[config.mk]
export PLATFORM = ihp-sg13g2
export DESIGN_NAME = afg_addr_sequencer
export DESIGN_NICKNAME = d
export VERILOG_FILES = /design/src/rtl/afg_pkg.sv /design/src/rtl/afg_valid_delay.sv /design/src/rtl/afg_addr_sequencer.sv
export SDC_FILE = /design/constraint.sdc
export NUM_CORES = 1
export LEC_CHECK = 0
export BUFFER_PORTS_ARGS = -buffer_cell sg13g2_buf_2
export CORE_MARGIN = 25
export CORE_UTILIZATION = 50
export DETAILED_ROUTE_END_ITERATION = 7
export GPL_TIMING_DRIVEN = 0
export PLACE_DENSITY = 0.79
export REMOVE_ABC_BUFFERS = 1
export SLEW_MARGIN = 25
export SYNTH_ARGS = -nofsm -noshare
export SYNTH_HDL_FRONTEND = slang
export SYNTH_SLANG_ARGS = --single-unit
[constraint.sdc]
create_clock -name Clock -period 4.2 [get_ports Clock]
set_clock_uncertainty 0.15 [all_clocks]
set_input_delay 0.21 -clock Clock [delete_from_list [all_inputs] [get_ports Clock]]
set_output_delay 0.21 -clock Clock [all_outputs]
set_load 0.05 [all_outputs]
[src/rtl/afg_pkg.sv]
// Shared definitions for the arbitrary function generator address sequencer:
// default widths/latency, the sequencer state encoding and the burst-length
// substitution constant.
package afg_pkg;

    localparam int ADDR_W_DEF   = 14;
    localparam int ACC_W_DEF    = 32;
    localparam int BURST_W_DEF  = 16;
    localparam int PIPE_LAT_DEF = 3;

    // A requested burst length of zero plays this many periods instead.
    localparam int BURST_LEN_ZERO_SUB = 1;

    typedef enum logic [1:0] {
        IDLE  = 2'd0,
        RUN   = 2'd1,
        DRAIN = 2'd2
    } seq_state_t;

endpackage

[src/rtl/afg_valid_delay.sv]
// Fixed-depth 1-bit delay line with asynchronous reset. Used to align
// per-address flags with the output of the downstream address buffer pipeline.
module afg_valid_delay
    import afg_pkg::*;
#(
    parameter int DEPTH = PIPE_LAT_DEF
) (
    input  logic clk,
    input  logic rst,
    input  logic din,
    output logic dout
);

    logic [DEPTH-1:0] taps;

    // Shift the input flag one stage per clock; reset empties the line.
    always_ff @(posedge clk or posedge rst) begin
        if (rst) begin
            taps <= '0;
        end else begin
            taps[0] <= din;
            for (int i = 1; i < DEPTH; i++) begin
                taps[i] <= taps[i-1];
            end
        end
    end

    assign dout = taps[DEPTH-1];

endmodule

[src/rtl/afg_addr_sequencer.sv]
// Phase-accumulator address sequencer for the arbitrary function generator.
// Generates waveform-memory addresses for continuous or burst playback and
// a valid flag aligned with the address buffer pipeline output.
// Optional macro AFG_SEQ_SYNC_OUT_EN adds the SyncOut period-wrap trigger.
module afg_addr_sequencer
    import afg_pkg::*;
#(
    parameter int ADDR_W   = ADDR_W_DEF,
    parameter int ACC_W    = ACC_W_DEF,
    parameter int BURST_W  = BURST_W_DEF,
    parameter int PIPE_LAT = PIPE_LAT_DEF
) (
    input  logic               Clock,
    input  logic               Reset,
    input  logic               Start,
    input  logic               Stop,
    input  logic               BurstMode,
    input  logic [BURST_W-1:0] BurstLen,
    input  logic [ACC_W-1:0]   TuneWord,
    input  logic [ADDR_W-1:0]  PhaseOff,
    output logic [ADDR_W-1:0]  Addr,
    output logic               AddrValid,
    output logic               DataValid,
    output logic               Busy,
    output logic               Done
`ifdef AFG_SEQ_SYNC_OUT_EN
    ,
    output logic               SyncOut
`endif
);

    localparam int DRAIN_W = (PIPE_LAT > 1) ? $clog2(PIPE_LAT) : 1;
    localparam logic [DRAIN_W-1:0] DRAIN_LAST = DRAIN_W'(PIPE_LAT - 1);
    localparam logic [BURST_W-1:0] LEN_SUB    = BURST_W'(BURST_LEN_ZERO_SUB);
    localparam logic [BURST_W-1:0] LEN_ONE    = BURST_W'(1);

    seq_state_t         state;
    seq_state_t         state_next;

    logic [ACC_W-1:0]   acc;
    logic [ACC_W-1:0]   tune_q;
    logic               burst_q;
    logic [BURST_W-1:0] len_q;
    logic [BURST_W-1:0] period_cnt;
    logic [DRAIN_W-1:0] drain_cnt;
    logic [ADDR_W-1:0]  addr_hold;

    logic [ACC_W:0]     acc_sum;
    logic               wrap;
    logic [ADDR_W-1:0]  acc_addr;
    logic               load;
    logic               period_inc;

    // The carry out of the accumulator add marks the last address of a period.
    assign acc_sum  = {1'b0, acc} + {1'b0, tune_q};
    assign wrap     = acc_sum[ACC_W];
    assign acc_addr = acc[ACC_W-1 -: ADDR_W];

    // State register.
    always_ff @(posedge Clock or posedge Reset) begin
        if (Reset) begin
            state <= IDLE;
        end else begin
            state <= state_next;
        end
    end

    // Next-state and output decode; Addr shows the accumulator only in RUN
    // and otherwise holds the last address that was played.
    always_comb begin
        state_next = state;
        load       = 1'b0;
        period_inc = 1'b0;
        Addr       = addr_hold;
        AddrValid  = 1'b0;
        Done       = 1'b0;
        Busy       = (state != IDLE);
        case (state)
            IDLE: begin
                if (Start && !Stop) begin
                    load       = 1'b1;
                    state_next = RUN;
                end
            end
            RUN: begin
                Addr      = acc_addr;
                AddrValid = 1'b1;
                if (Stop) begin
                    state_next = DRAIN;
                end else if (burst_q && wrap) begin
                    if (period_cnt == (len_q - LEN_ONE)) begin
                        state_next = DRAIN;
                    end else begin
                        period_inc = 1'b1;
                    end
                end
            end
            DRAIN: begin
                if (drain_cnt == DRAIN_LAST) begin
                    Done       = 1'b1;
                    state_next = IDLE;
                end
            end
            default: begin
                state_next = IDLE;
            end
        endcase
    end

    // Datapath: latch settings on start, advance the accumulator while
    // running, count burst periods and drain cycles.
    always_ff @(posedge Clock or posedge Reset) begin
        if (Reset) begin
            acc        <= '0;
            tune_q     <= '0;
            burst_q    <= 1'b0;
            len_q      <= '0;
            period_cnt <= '0;
            drain_cnt  <= '0;
            addr_hold  <= '0;
        end else begin
            if (load) begin
                tune_q     <= TuneWord;
                burst_q    <= BurstMode;
                len_q      <= (BurstLen == '0) ? LEN_SUB : BurstLen;
                acc        <= {PhaseOff, {(ACC_W-ADDR_W){1'b0}}};
                period_cnt <= '0;
            end else if (state == RUN) begin
                acc       <= acc_sum[ACC_W-1:0];
                addr_hold <= acc_addr;
                if (period_inc) begin
                    period_cnt <= period_cnt + LEN_ONE;
                end
            end
            if (state == DRAIN) begin
                drain_cnt <= drain_cnt + DRAIN_W'(1);
            end else begin
                drain_cnt <= '0;
            end
        end
    end

    afg_valid_delay #(
        .DEPTH(PIPE_LAT)
    ) u_data_valid_delay (
        .clk (Clock),
        .rst (Reset),
        .din (AddrValid),
        .dout(DataValid)
    );

`ifdef AFG_SEQ_SYNC_OUT_EN
    logic wrap_pulse;

    assign wrap_pulse = (state == RUN) && wrap;

    afg_valid_delay #(
        .DEPTH(PIPE_LAT)
    ) u_sync_delay (
        .clk (Clock),
        .rst (Reset),
        .din (wrap_pulse),
        .dout(SyncOut)
    );
`endif

endmodule

==> summary.txt, run 1 <==
Layout
  • Share of post-route cells with drive strength above 1: 12.1%
  • Nets: 1183
  • Commonest non-fill, non-tap cell in the layout: dfrbpq_1
  • ANT cells: 0
  • Area delta synth->final: 23.0%
  • Non-Filler Instances: 1124
  • Fill cell count: 1321
  • Finished Cell Area: 17100 um2
  • Most frequent cells in the layout: dfrbpq_1 (118), o21ai_1 (109), nand2_1 (100), buf_2 (84), buf_1 (76)

STA
  • Final period util: 71.5%
  • Min Tclk post-route: 3.00 ns
  • Setup_tns: 0 ns
  • Final Slew Violations: 0
  • Worst-margin pin slew: 0.527 ns
  • Final hold violations: 0
  • FMAX: 0.333 GHz
  • Max-fanout violation count: 1
  • Relative slew slack: 79.0%
  • Setup violations, final: 0
  • RSZ-0062 raised after global routing: false

Synth
  • Synth warnings: 1
  • Synth top area share: 41.5%
  • Mapped Cells: 925
  • Synth Area per Inst: 15.0 um2
  • Synth area leader: dfrbpq_1
  • Synth top area cells: dfrbpq_1 (42%), o21ai_1 (7.1%), mux2_1 (6.6%), nand2_1 (5.2%), xnor2_1 (5.0%)
  • Simple-Gate Fraction of Synth Area: 23.2%
  • Multiplexer share of the synthesized area: 6.65%
  • Synth Flop Type: dfrbpq_1
  • Largest family of logic cells by synthesized area: simple AND/OR/NAND/NOR gates
  • Sequential area share after synthesis: 41.5%
  • Post-synthesis compound-gate area fraction: 14.4%
  • Post-synthesis cell area: 13900 um2
  • XOR/XNOR Fraction of Synth Area: 7.51%
  • Yosys reg bits: 118
  • Cell variety after synth: 31

Floorplanning
  • Core area: 27000 um2
  • Die Wd: 217 um
  • Initial core utilization: 51.6%
  • IO Pins: 85
  • Die Footprint: 47000 um2
  • Chip Height: 217 um
  • FP Rows: 43
  • # Taps: 0

Power and ir drop
  • Cell Int Power: 4.20 mW
  • Pleak: 750 nW
  • Clock share of power: 25.6%
  • Logic pwr share: 34.3%
  • Total Power: 6.21 mW
  • Net Sw Frac: 32.4%
  • Worst VDD drop: 5.04 mV
  • Reg power frac: 40.1%
  • Sw power: 2.01 mW
  • Pwr dens: 363 nW/um2

Drt
  • Antenna Nets Post-Route: 0
  • Initial detailed-routing violation count: 336
  • Vias per cell: 6.40
  • Vias post-DR: 7197
  • DR DRC count: 0
  • Wire length per cell: 26.8 um
  • Routed WL: 30100 um
  • 1st-pass router iterations: 4

Global routing
  • GR Overflow Total: 0
  • Overall Global Routing Usage: 8.41%
  • Pin count of the biggest net entering global routing: 17
  • Number of global-route vias before repair: 7103
  • Global-route wire length before repair: 47300 um
  • Initial antenna violation count: 0

Run status
  • Outcome: finished with violations
  • Failing checks: fanout limit

Clocking
  • Clock latency on the worst-skew pair: 0.37 ns
  • Sink Count: 118
  • H-tree Lvls: 5
  • CTS tree: built
  • Num CTS Buffers: 49
  • Clock-pin slew on the worst setup and hold paths: 0.02 ns
  • CTS root buf: buf_8
  • CTS max path bufs: 3

Placed design
  • PortBufs: 84
  • DP Wirelength: 21500 um
  • Dpl cells: 1001
  • Placed cell area: 14500 um2
  • RD Place Congestion: 0.504

Setup path
  • Data required time at the worst endpoint: 4.29 ns
  • Crit-path max FO: 8
  • Worst setup EP type: flip-flop
  • CP arrival: 3.09 ns
  • Flop2flop setup slack: 1.20 ns
  • CP startpoint kind: flip-flop
  • Kind of critical path: flip-flop to flip-flop

Min path
  • Hold Crit Class: flip-flop to flip-flop

Run
  • Max Cap Violations: 0
[registers in the layout, indices dropped and copies added, names as in the netlist]
signal,count
state,2
addr_hold,14
drain_cnt,2
acc,32
burst_q,1
u_data_valid_delay.taps,3
tune_q,32
period_cnt,16
len_q,16
[worst paths after layout]
path                                            start                         end  depth (start not counted)
setup / recovery                            tune_q[4]               period_cnt[9]                         12
hold / removal             u_data_valid_delay.taps[1]  u_data_valid_delay.taps[2]                          0
setup reg to reg                            tune_q[4]               period_cnt[9]                         12
hold reg to reg            u_data_valid_delay.taps[1]  u_data_valid_delay.taps[2]                          0
max in group asynchronous                       Reset                  tune_q[21]                          6
min in group asynchronous                       Reset                    len_q[3]                          4
[Yosys cell counts, drive strengths merged, types with 18 or more instances]
library cell	count
a21oi	49
xnor2	48
nand4	24
inv	39
dfrbpq	118
buf	84
nand3	30
and2	18
a21o	26
nand2	100
mux2	51
xor2	24
nor2	65
nor3	28
o21ai	109
[through the flow]
stage          utilization [%]  hold slack [ns]  setup WS [ns]
3_3_place_gp              51.7           0.0343          -2.10
2_1_floorplan                -           0.0336         -0.155
3_5_place_dp              53.8           0.0342           1.22
6_report                  63.4           0.0406           1.20
4_1_cts                   63.4           0.0405           1.21
5_1_grt                   63.4           0.0420          0.911
[timing repair]
item | CTS | global route
hold endpoints to repair | 64 | 0
hold buffers | 64 | 0
setup buffers | 0 | 0
gates resized for setup | 0 | 0
setup endpoints to repair | 0 | 0
[metal layers]
metal   share of wire, %  global-route usage [%]  routed length (um)
Metal2                55                    22.2               16500
Metal3                41                    12.4               12500
Metal4               3.7                  0.0828                1120
Metal5              0.12                       0                  36
[power by group through the flow]
stage / Clock (mW) / Combinational (mW) / Sequential [mW]
floorplan: 0 / 1.56 / 2.45
detailed placement: 0 / 2.05 / 2.48
global route: 1.66 / 2.33 / 2.53
finish: 1.59 / 2.13 / 2.49
global placement: 0 / 1.91 / 2.55
CTS: 1.60 / 2.11 / 2.48
[critical path, cell delays in order (launching register included)]
cell,delay (ns)
dfrbpq_1,0.27
xnor2_1,0.11
o21ai_1,0.11
nand4_1,0.35
a221oi_1,0.41
or2_1,0.16
a221oi_1,0.17
a221oi_1,0.35
buf_1,0.25
nand3_1,0.13
buf_1,0.17
or3_1,0.17
a21oi_1,0.08
[area by class of cell]
type / instances / area (um2) / area share, %
timing repair buffer: 224 / 2360 / 13.8
sequential: 118 / 5780 / 33.8
clock inverter: 10 / 54.4 / 0.318
clock buffer: 49 / 1500 / 8.79
inverter: 39 / 212 / 1.24
multi-input combinational: 684 / 7210 / 42.1
[kinds of logic after synthesis]
group,Yosys count
AO/OA/AOI/OAI,203
XOR/XNOR,72
buffers and inverters,123
flip-flops,118
multiplexers,51
AND/OR/NAND/NOR,358
Power figures use the tool's default switching activity.
==> inputs of run 2 (changes only) <==
==> constraint.sdc (replaced) <==
create_clock -name Clock -period 3 [get_ports Clock]
set_clock_uncertainty 0.15 [all_clocks]
set_input_delay 0.15 -clock Clock [delete_from_list [all_inputs] [get_ports Clock]]
set_output_delay 0.15 -clock Clock [all_outputs]
set_load 0.05 [all_outputs]
==> run 2 against run 1 <==
  * The run still ends with fanout limit unresolved
  * Cell area rose by 0.14%
  * Power increased by 40%
  * Sequential power up 40%
  * Setup slack lost 0.96 ns
  * Flip-flop and latch count did not move
  * Combinational power up 40%
  * Non-clock buffer count up 3
  * Critical path depth rose by 1
  * Final cell count is 0.27% higher
  * First-iteration DRC count up 8.6%
  * Largest cell class unchanged
==> summary.txt, run 2 (synthesis results as in run 1) <==
Layout
  • FF+latch area: 5780 um2
  • ANT cells: 0
  • Area of the multi-input gates: 7210 um2
  • Fill cell count: 1320
  • Final core utilization: 63.5%
  • Commonest non-fill, non-tap cell in the layout: dfrbpq_1
  • Area delta synth->final: 23.2%
  • Nets: 1186
  • Top flop regs: acc x32, tune_q x32
  • Most frequent cells in the layout: dfrbpq_1 (118), o21ai_1 (109), nand2_1 (100), buf_2 (85), buf_1 (78)
  • Share of post-route cells with drive strength above 1: 12.2%

Power and ir drop
  • Pleak: 750 nW
  • Total Power: 8.69 mW
  • Pwr dens: 507 nW/um2
  • Worst VDD drop: 7.05 mV

Floorplanning
  • IO Pins: 85
  • FP Rows: 43
  • Core area: 27000 um2
  • Initial core utilization: 51.6%
  • Die Footprint: 47000 um2
  • Die Wd: 217 um
  • # Taps: 0
  • Chip Height: 217 um

Run status
  • Failing checks: fanout limit
  • Outcome: finished with violations

Global routing
  • GR Overflow Total: 0
  • Number of global-route vias before repair: 7103
  • Pin count of the biggest net entering global routing: 17
  • Overall Global Routing Usage: 8.41%
  • Initial antenna violation count: 0
  • Global-route wire length before repair: 47300 um

Clocking
  • H-tree Lvls: 5
  • Num CTS Buffers: 49
  • CTS max path bufs: 3
  • Sink Count: 118
  • # resized after CTS: 0
  • CTS root buf: buf_8
  • Clock latency on the worst-skew pair: 0.37 ns
  • Clock-pin slew on the worst setup and hold paths: 0.02 ns
  • CTS tree: built

Setup path
  • Crit-path max FO: 8
  • CP max stage cell: nand4_1
  • Data required time at the worst endpoint: 3.09 ns
  • Kind of critical path: flip-flop to flip-flop
  • Cell repeated most along the worst path: a221oi_1
  • Largest stage delay, worst path: 0.35 ns
  • CP startpoint kind: flip-flop
  • Worst setup EP type: flip-flop
  • CP arrival: 2.85 ns
  • Flop2flop setup slack: 0.24 ns
  • Cell Chain, Critical Path: a22oi_1 -> o21ai_1 -> nand4_1 -> a221oi_1 -> buf_2 -> or2_1 -> a221oi_1 -> a221oi_1 -> buf_1 -> nand3_1 -> buf_1 -> or3_1 -> a21oi_1

STA
  • Min Tclk post-route: 2.76 ns
  • RSZ-0062 raised after global routing: false
  • Relative slew slack: 79.0%
  • Final hold violations: 0
  • Final period util: 92.1%
  • Worst-margin pin slew: 0.526 ns
  • Max-fanout violation count: 1
  • FMAX: 0.362 GHz
  • Final Slew Violations: 0
  • Setup violations, final: 0
  • Setup_tns: 0 ns

Min path
  • Hold Crit Class: flip-flop to flip-flop

Drt
  • WL Metal4: 1010 um
  • 1st-pass router iterations: 4
  • Wire length per cell: 26.8 um
  • Antenna Nets Post-Route: 0
  • Initial detailed-routing violation count: 365
  • Metal3 Wirelength: 12500 um
  • Routed WL: 30200 um
  • DR DRC count: 0
  • DRT Metal2 WL: 16700 um
  • Vias post-DR: 7188
  • Vias per cell: 6.38

Placed design
  • PortBufs: 84
  • RD Place Congestion: 0.504
  • DP Wirelength: 21500 um

Run
  • Max Cap Violations: 0
run 2: worst paths after layout:
kind                                       startpoint                    endpoint  cells after the start
max                                            acc[1]               period_cnt[9]                     13
min                        u_data_valid_delay.taps[1]  u_data_valid_delay.taps[2]                      0
max reg2reg                                    acc[1]               period_cnt[9]                     13
min reg2reg                u_data_valid_delay.taps[1]  u_data_valid_delay.taps[2]                      0
max in group asynchronous                       Reset                  tune_q[21]                      6
min in group asynchronous                       Reset                    len_q[3]                      4
run 2: metal layers:
metal | vias to the layer above | GRT usage [%] | share of wire [%]
Metal1 | 3672 | - | -
Metal2 | 3324 | 22.2 | 55
Metal3 | 192 | 12.4 | 41
Metal4 | 0 | 0.0828 | 3.4
Metal5 | - | 0 | 0
run 2: area by class of cell:
class / count / area share (%)
repair buffers: 227 / 13.9
multi-input cells: 684 / 42.1
clock inverters: 10 / 0.317
inverters: 39 / 1.24
clock buffers: 49 / 8.77
flip-flops and latches: 118 / 33.7
run 2: where the power goes:
group	total, mW	switching (mW)	internal, mW
sequential	3.48	0.465	3.02
clock	2.23	0.642	1.59
combinational	2.98	1.71	1.27
run 2: metrics by stage:
step | hold slack (ns) | worst slack, ns | cell area (um2) | cells
after floorplan | 0.0336 | -1.36 | 13200 | 841
after global placement | 0.0343 | -3.30 | 14000 | 925
after detailed placement | 0.0342 | 0.0189 | 14500 | 1001
after CTS | 0.0405 | 0.00628 | 17100 | 1124
after global routing | 0.0420 | 0.0114 | 17100 | 1127
final | 0.0406 | 0.238 | 17100 | 1127
run 2: critical path: cells and delay by family, from the launching register on:
family | cells | cell delay, ns
compound gates | 6 | 1.00
buf+inv | 3 | 0.55
flops | 1 | 0.21
simple gates | 4 | 0.73
run 2: what timing repair did:
item / 4_1_cts / 5_1_grt
setup endpoints to repair: 0 / 11
hold endpoints to repair: 65 / 0
hold buffers: 64 / 0
setup buffers: 0 / 3
==> inputs of run 3 (changes only) <==
--- a/config.mk
+++ b/config.mk
@@ -9,8 +9,9 @@
 export CORE_MARGIN = 25
 export CORE_UTILIZATION = 50
 export DETAILED_ROUTE_END_ITERATION = 7
-export GPL_TIMING_DRIVEN = 0
+export GPL_TIMING_DRIVEN = 1
 export PLACE_DENSITY = 0.79
+export RECOVER_POWER = 50
 export REMOVE_ABC_BUFFERS = 1
 export SLEW_MARGIN = 25
 export SYNTH_ARGS = -nofsm -noshare
==> constraint.sdc (replaced) <==
create_clock -name Clock -period 3.3 [get_ports Clock]
set_clock_uncertainty 0.15 [all_clocks]
set_input_delay 0.165 -clock Clock [delete_from_list [all_inputs] [get_ports Clock]]
set_output_delay 0.165 -clock Clock [all_outputs]
set_load 0.05 [all_outputs]
==> run 3 against run 2 <==
  * The run still ends with fanout limit unresolved
  * Critical path depth fell by 2
  * Power fell by 9.8%
  * Clock-buffer cell count did not move
  * Clock power fell by 9.4%
  * Flip-flop and latch count did not move
  * Final cell count fell by 0.80%
  * Worst hold slack got worse by 0.017 ns
  * Sequential power fell by 8.6%
==> summary.txt, run 3 (synthesis results as in run 1) <==
Run status
  • Outcome: finished with violations
  • Failing checks: fanout limit

Global routing
  • Metal2 usage: 20.1%
  • Global-route Metal3 utilization: 12.0%
  • Number of global-route vias before repair: 6958
  • Pin count of the biggest net entering global routing: 17
  • Overall Global Routing Usage: 7.81%
  • Initial antenna violation count: 0
  • GR peak layer: Metal2
  • Global-route wire length before repair: 44200 um
  • GR Overflow Total: 0
  • Metal4 Usage GRT: 0%

Floorplanning
  • Die Wd: 217 um
  • Core area: 27000 um2
  • Die Footprint: 47000 um2
  • # Taps: 0
  • IO Pins: 85
  • FP Rows: 43
  • Initial core utilization: 51.6%
  • Chip Height: 217 um

Setup path
  • CP arrival: 2.76 ns
  • Cell repeated most along the worst path: a221oi_1
  • CP startpoint kind: flip-flop
  • Kind of critical path: flip-flop to flip-flop
  • Cell Chain, Critical Path: xnor2_1 -> o21ai_1 -> nand4_1 -> a221oi_1 -> or2_1 -> a221oi_1 -> a221oi_1 -> buf_1 -> and4_2 -> nand3_1 -> a21oi_1
  • CP max stage cell: a221oi_1
  • Crit-path max FO: 8
  • Worst setup EP type: flip-flop
  • Data required time at the worst endpoint: 3.39 ns
  • CP bufs+invs: 1
  • Kind of cell adding the most delay to the critical path: compound AO/OA/AOI/OAI gates
  • Largest stage delay, worst path: 0.36 ns

Drt
  • Vias post-DR: 6952
  • DR DRC count: 0
  • Initial detailed-routing violation count: 401
  • 1st-pass router iterations: 5
  • DRT Metal2 WL: 15300 um
  • Vias per cell: 6.22
  • Antenna Nets Post-Route: 0
  • Routed WL: 27800 um
  • Metal3 Wirelength: 11700 um
  • WL Metal4: 800 um
  • Wire length per cell: 24.9 um

Layout
  • Area delta synth->final: 22.7%
  • Share of post-route cells with drive strength above 1: 12.3%
  • ANT cells: 0
  • Finished Cell Area: 17100 um2
  • Final core utilization: 63.3%
  • FF+latch area: 5780 um2
  • Non-Filler Instances: 1118
  • Nets: 1177
  • Area of the multi-input gates: 7210 um2
  • Most frequent cells in the layout: dfrbpq_1 (118), o21ai_1 (109), nand2_1 (100), buf_2 (86), buf_1 (68)
  • Fill cell count: 1359
  • Commonest non-fill, non-tap cell in the layout: dfrbpq_1
  • Top flop regs: acc x32, tune_q x32

Min path
  • Hold Crit Class: primary input to asynchronous set/reset pin

STA
  • Setup violations, final: 0
  • Final hold violations: 0
  • Relative slew slack: 77.6%
  • RSZ-0062 raised after global routing: false
  • Final period util: 80.9%
  • Min Tclk post-route: 2.67 ns
  • Setup_tns: 0 ns
  • Worst-margin pin slew: 0.562 ns
  • FMAX: 0.375 GHz
  • Final Slew Violations: 0
  • Max-fanout violation count: 1
  • PnR worst setup slack: 0.630 ns
  • Hold slack: 0.0232 ns

Clocking
  • H-tree Lvls: 5
  • Sink Count: 118
  • Clock latency on the worst-skew pair: 0.37 ns
  • Num CTS Buffers: 49
  • # resized after CTS: 0
  • CTS root buf: buf_8
  • CTS max path bufs: 3
  • Clock-pin slew on the worst setup and hold paths: 0.02 ns
  • CTS tree: built

Run
  • Max Cap Violations: 0

Power and ir drop
  • Pwr dens: 459 nW/um2
  • Pleak: 747 nW
  • Worst VDD drop: 13.3 mV
  • Total Power: 7.84 mW

Placed design
  • Pre-CTS WS: 0.635 ns
  • DP Wirelength: 20400 um
  • Dpl cells: 995
  • RD Place Congestion: 0.499
  • Placed cell area: 14500 um2
  • PortBufs: 84
==> run 3: final timing paths <==
check	startpoint	to	slack, ns	cells past startpoint
min in group Clock	Start	state[0]	0.03	4
max in group asynchronous	Reset	addr_hold[4]	2.14	5
setup reg to reg	tune_q[4]	period_cnt[15]	0.63	11
setup / recovery	tune_q[4]	period_cnt[15]	0.63	11
hold / removal	Reset	acc[7]	0.02	2
hold reg to reg	u_data_valid_delay.taps[0]	u_data_valid_delay.taps[1]	0.04	0
==> run 3: what timing repair did <==
item / CTS / global route
hold buffers: 64 / 0
endpoints found under the hold margin: 65 / 0
setup buffers: 0 / 0
setup endpoints to repair: 0 / 0
==> run 3: per-layer routing <==
metal   up-vias  share of wire [%]
Metal1     3667                  -
Metal2     3125                 55
Metal3      158                 42
Metal4        2                2.9
Metal5        -               0.10
==> run 3: report_power, final <==
group,internal [mW],switching [mW]
Combinational,1.15,1.49
Clock,1.44,0.573
Sequential,2.74,0.435
Total,5.34,2.50
==> run 3: layout make-up <==
type	instances	share of cell area, %
Multi-Input combinational cell	684	42.2
Sequential cell	118	33.8
Timing Repair Buffer	218	13.6
Clock buffer	49	8.81
Inverter	39	1.24
Clock inverter	10	0.319
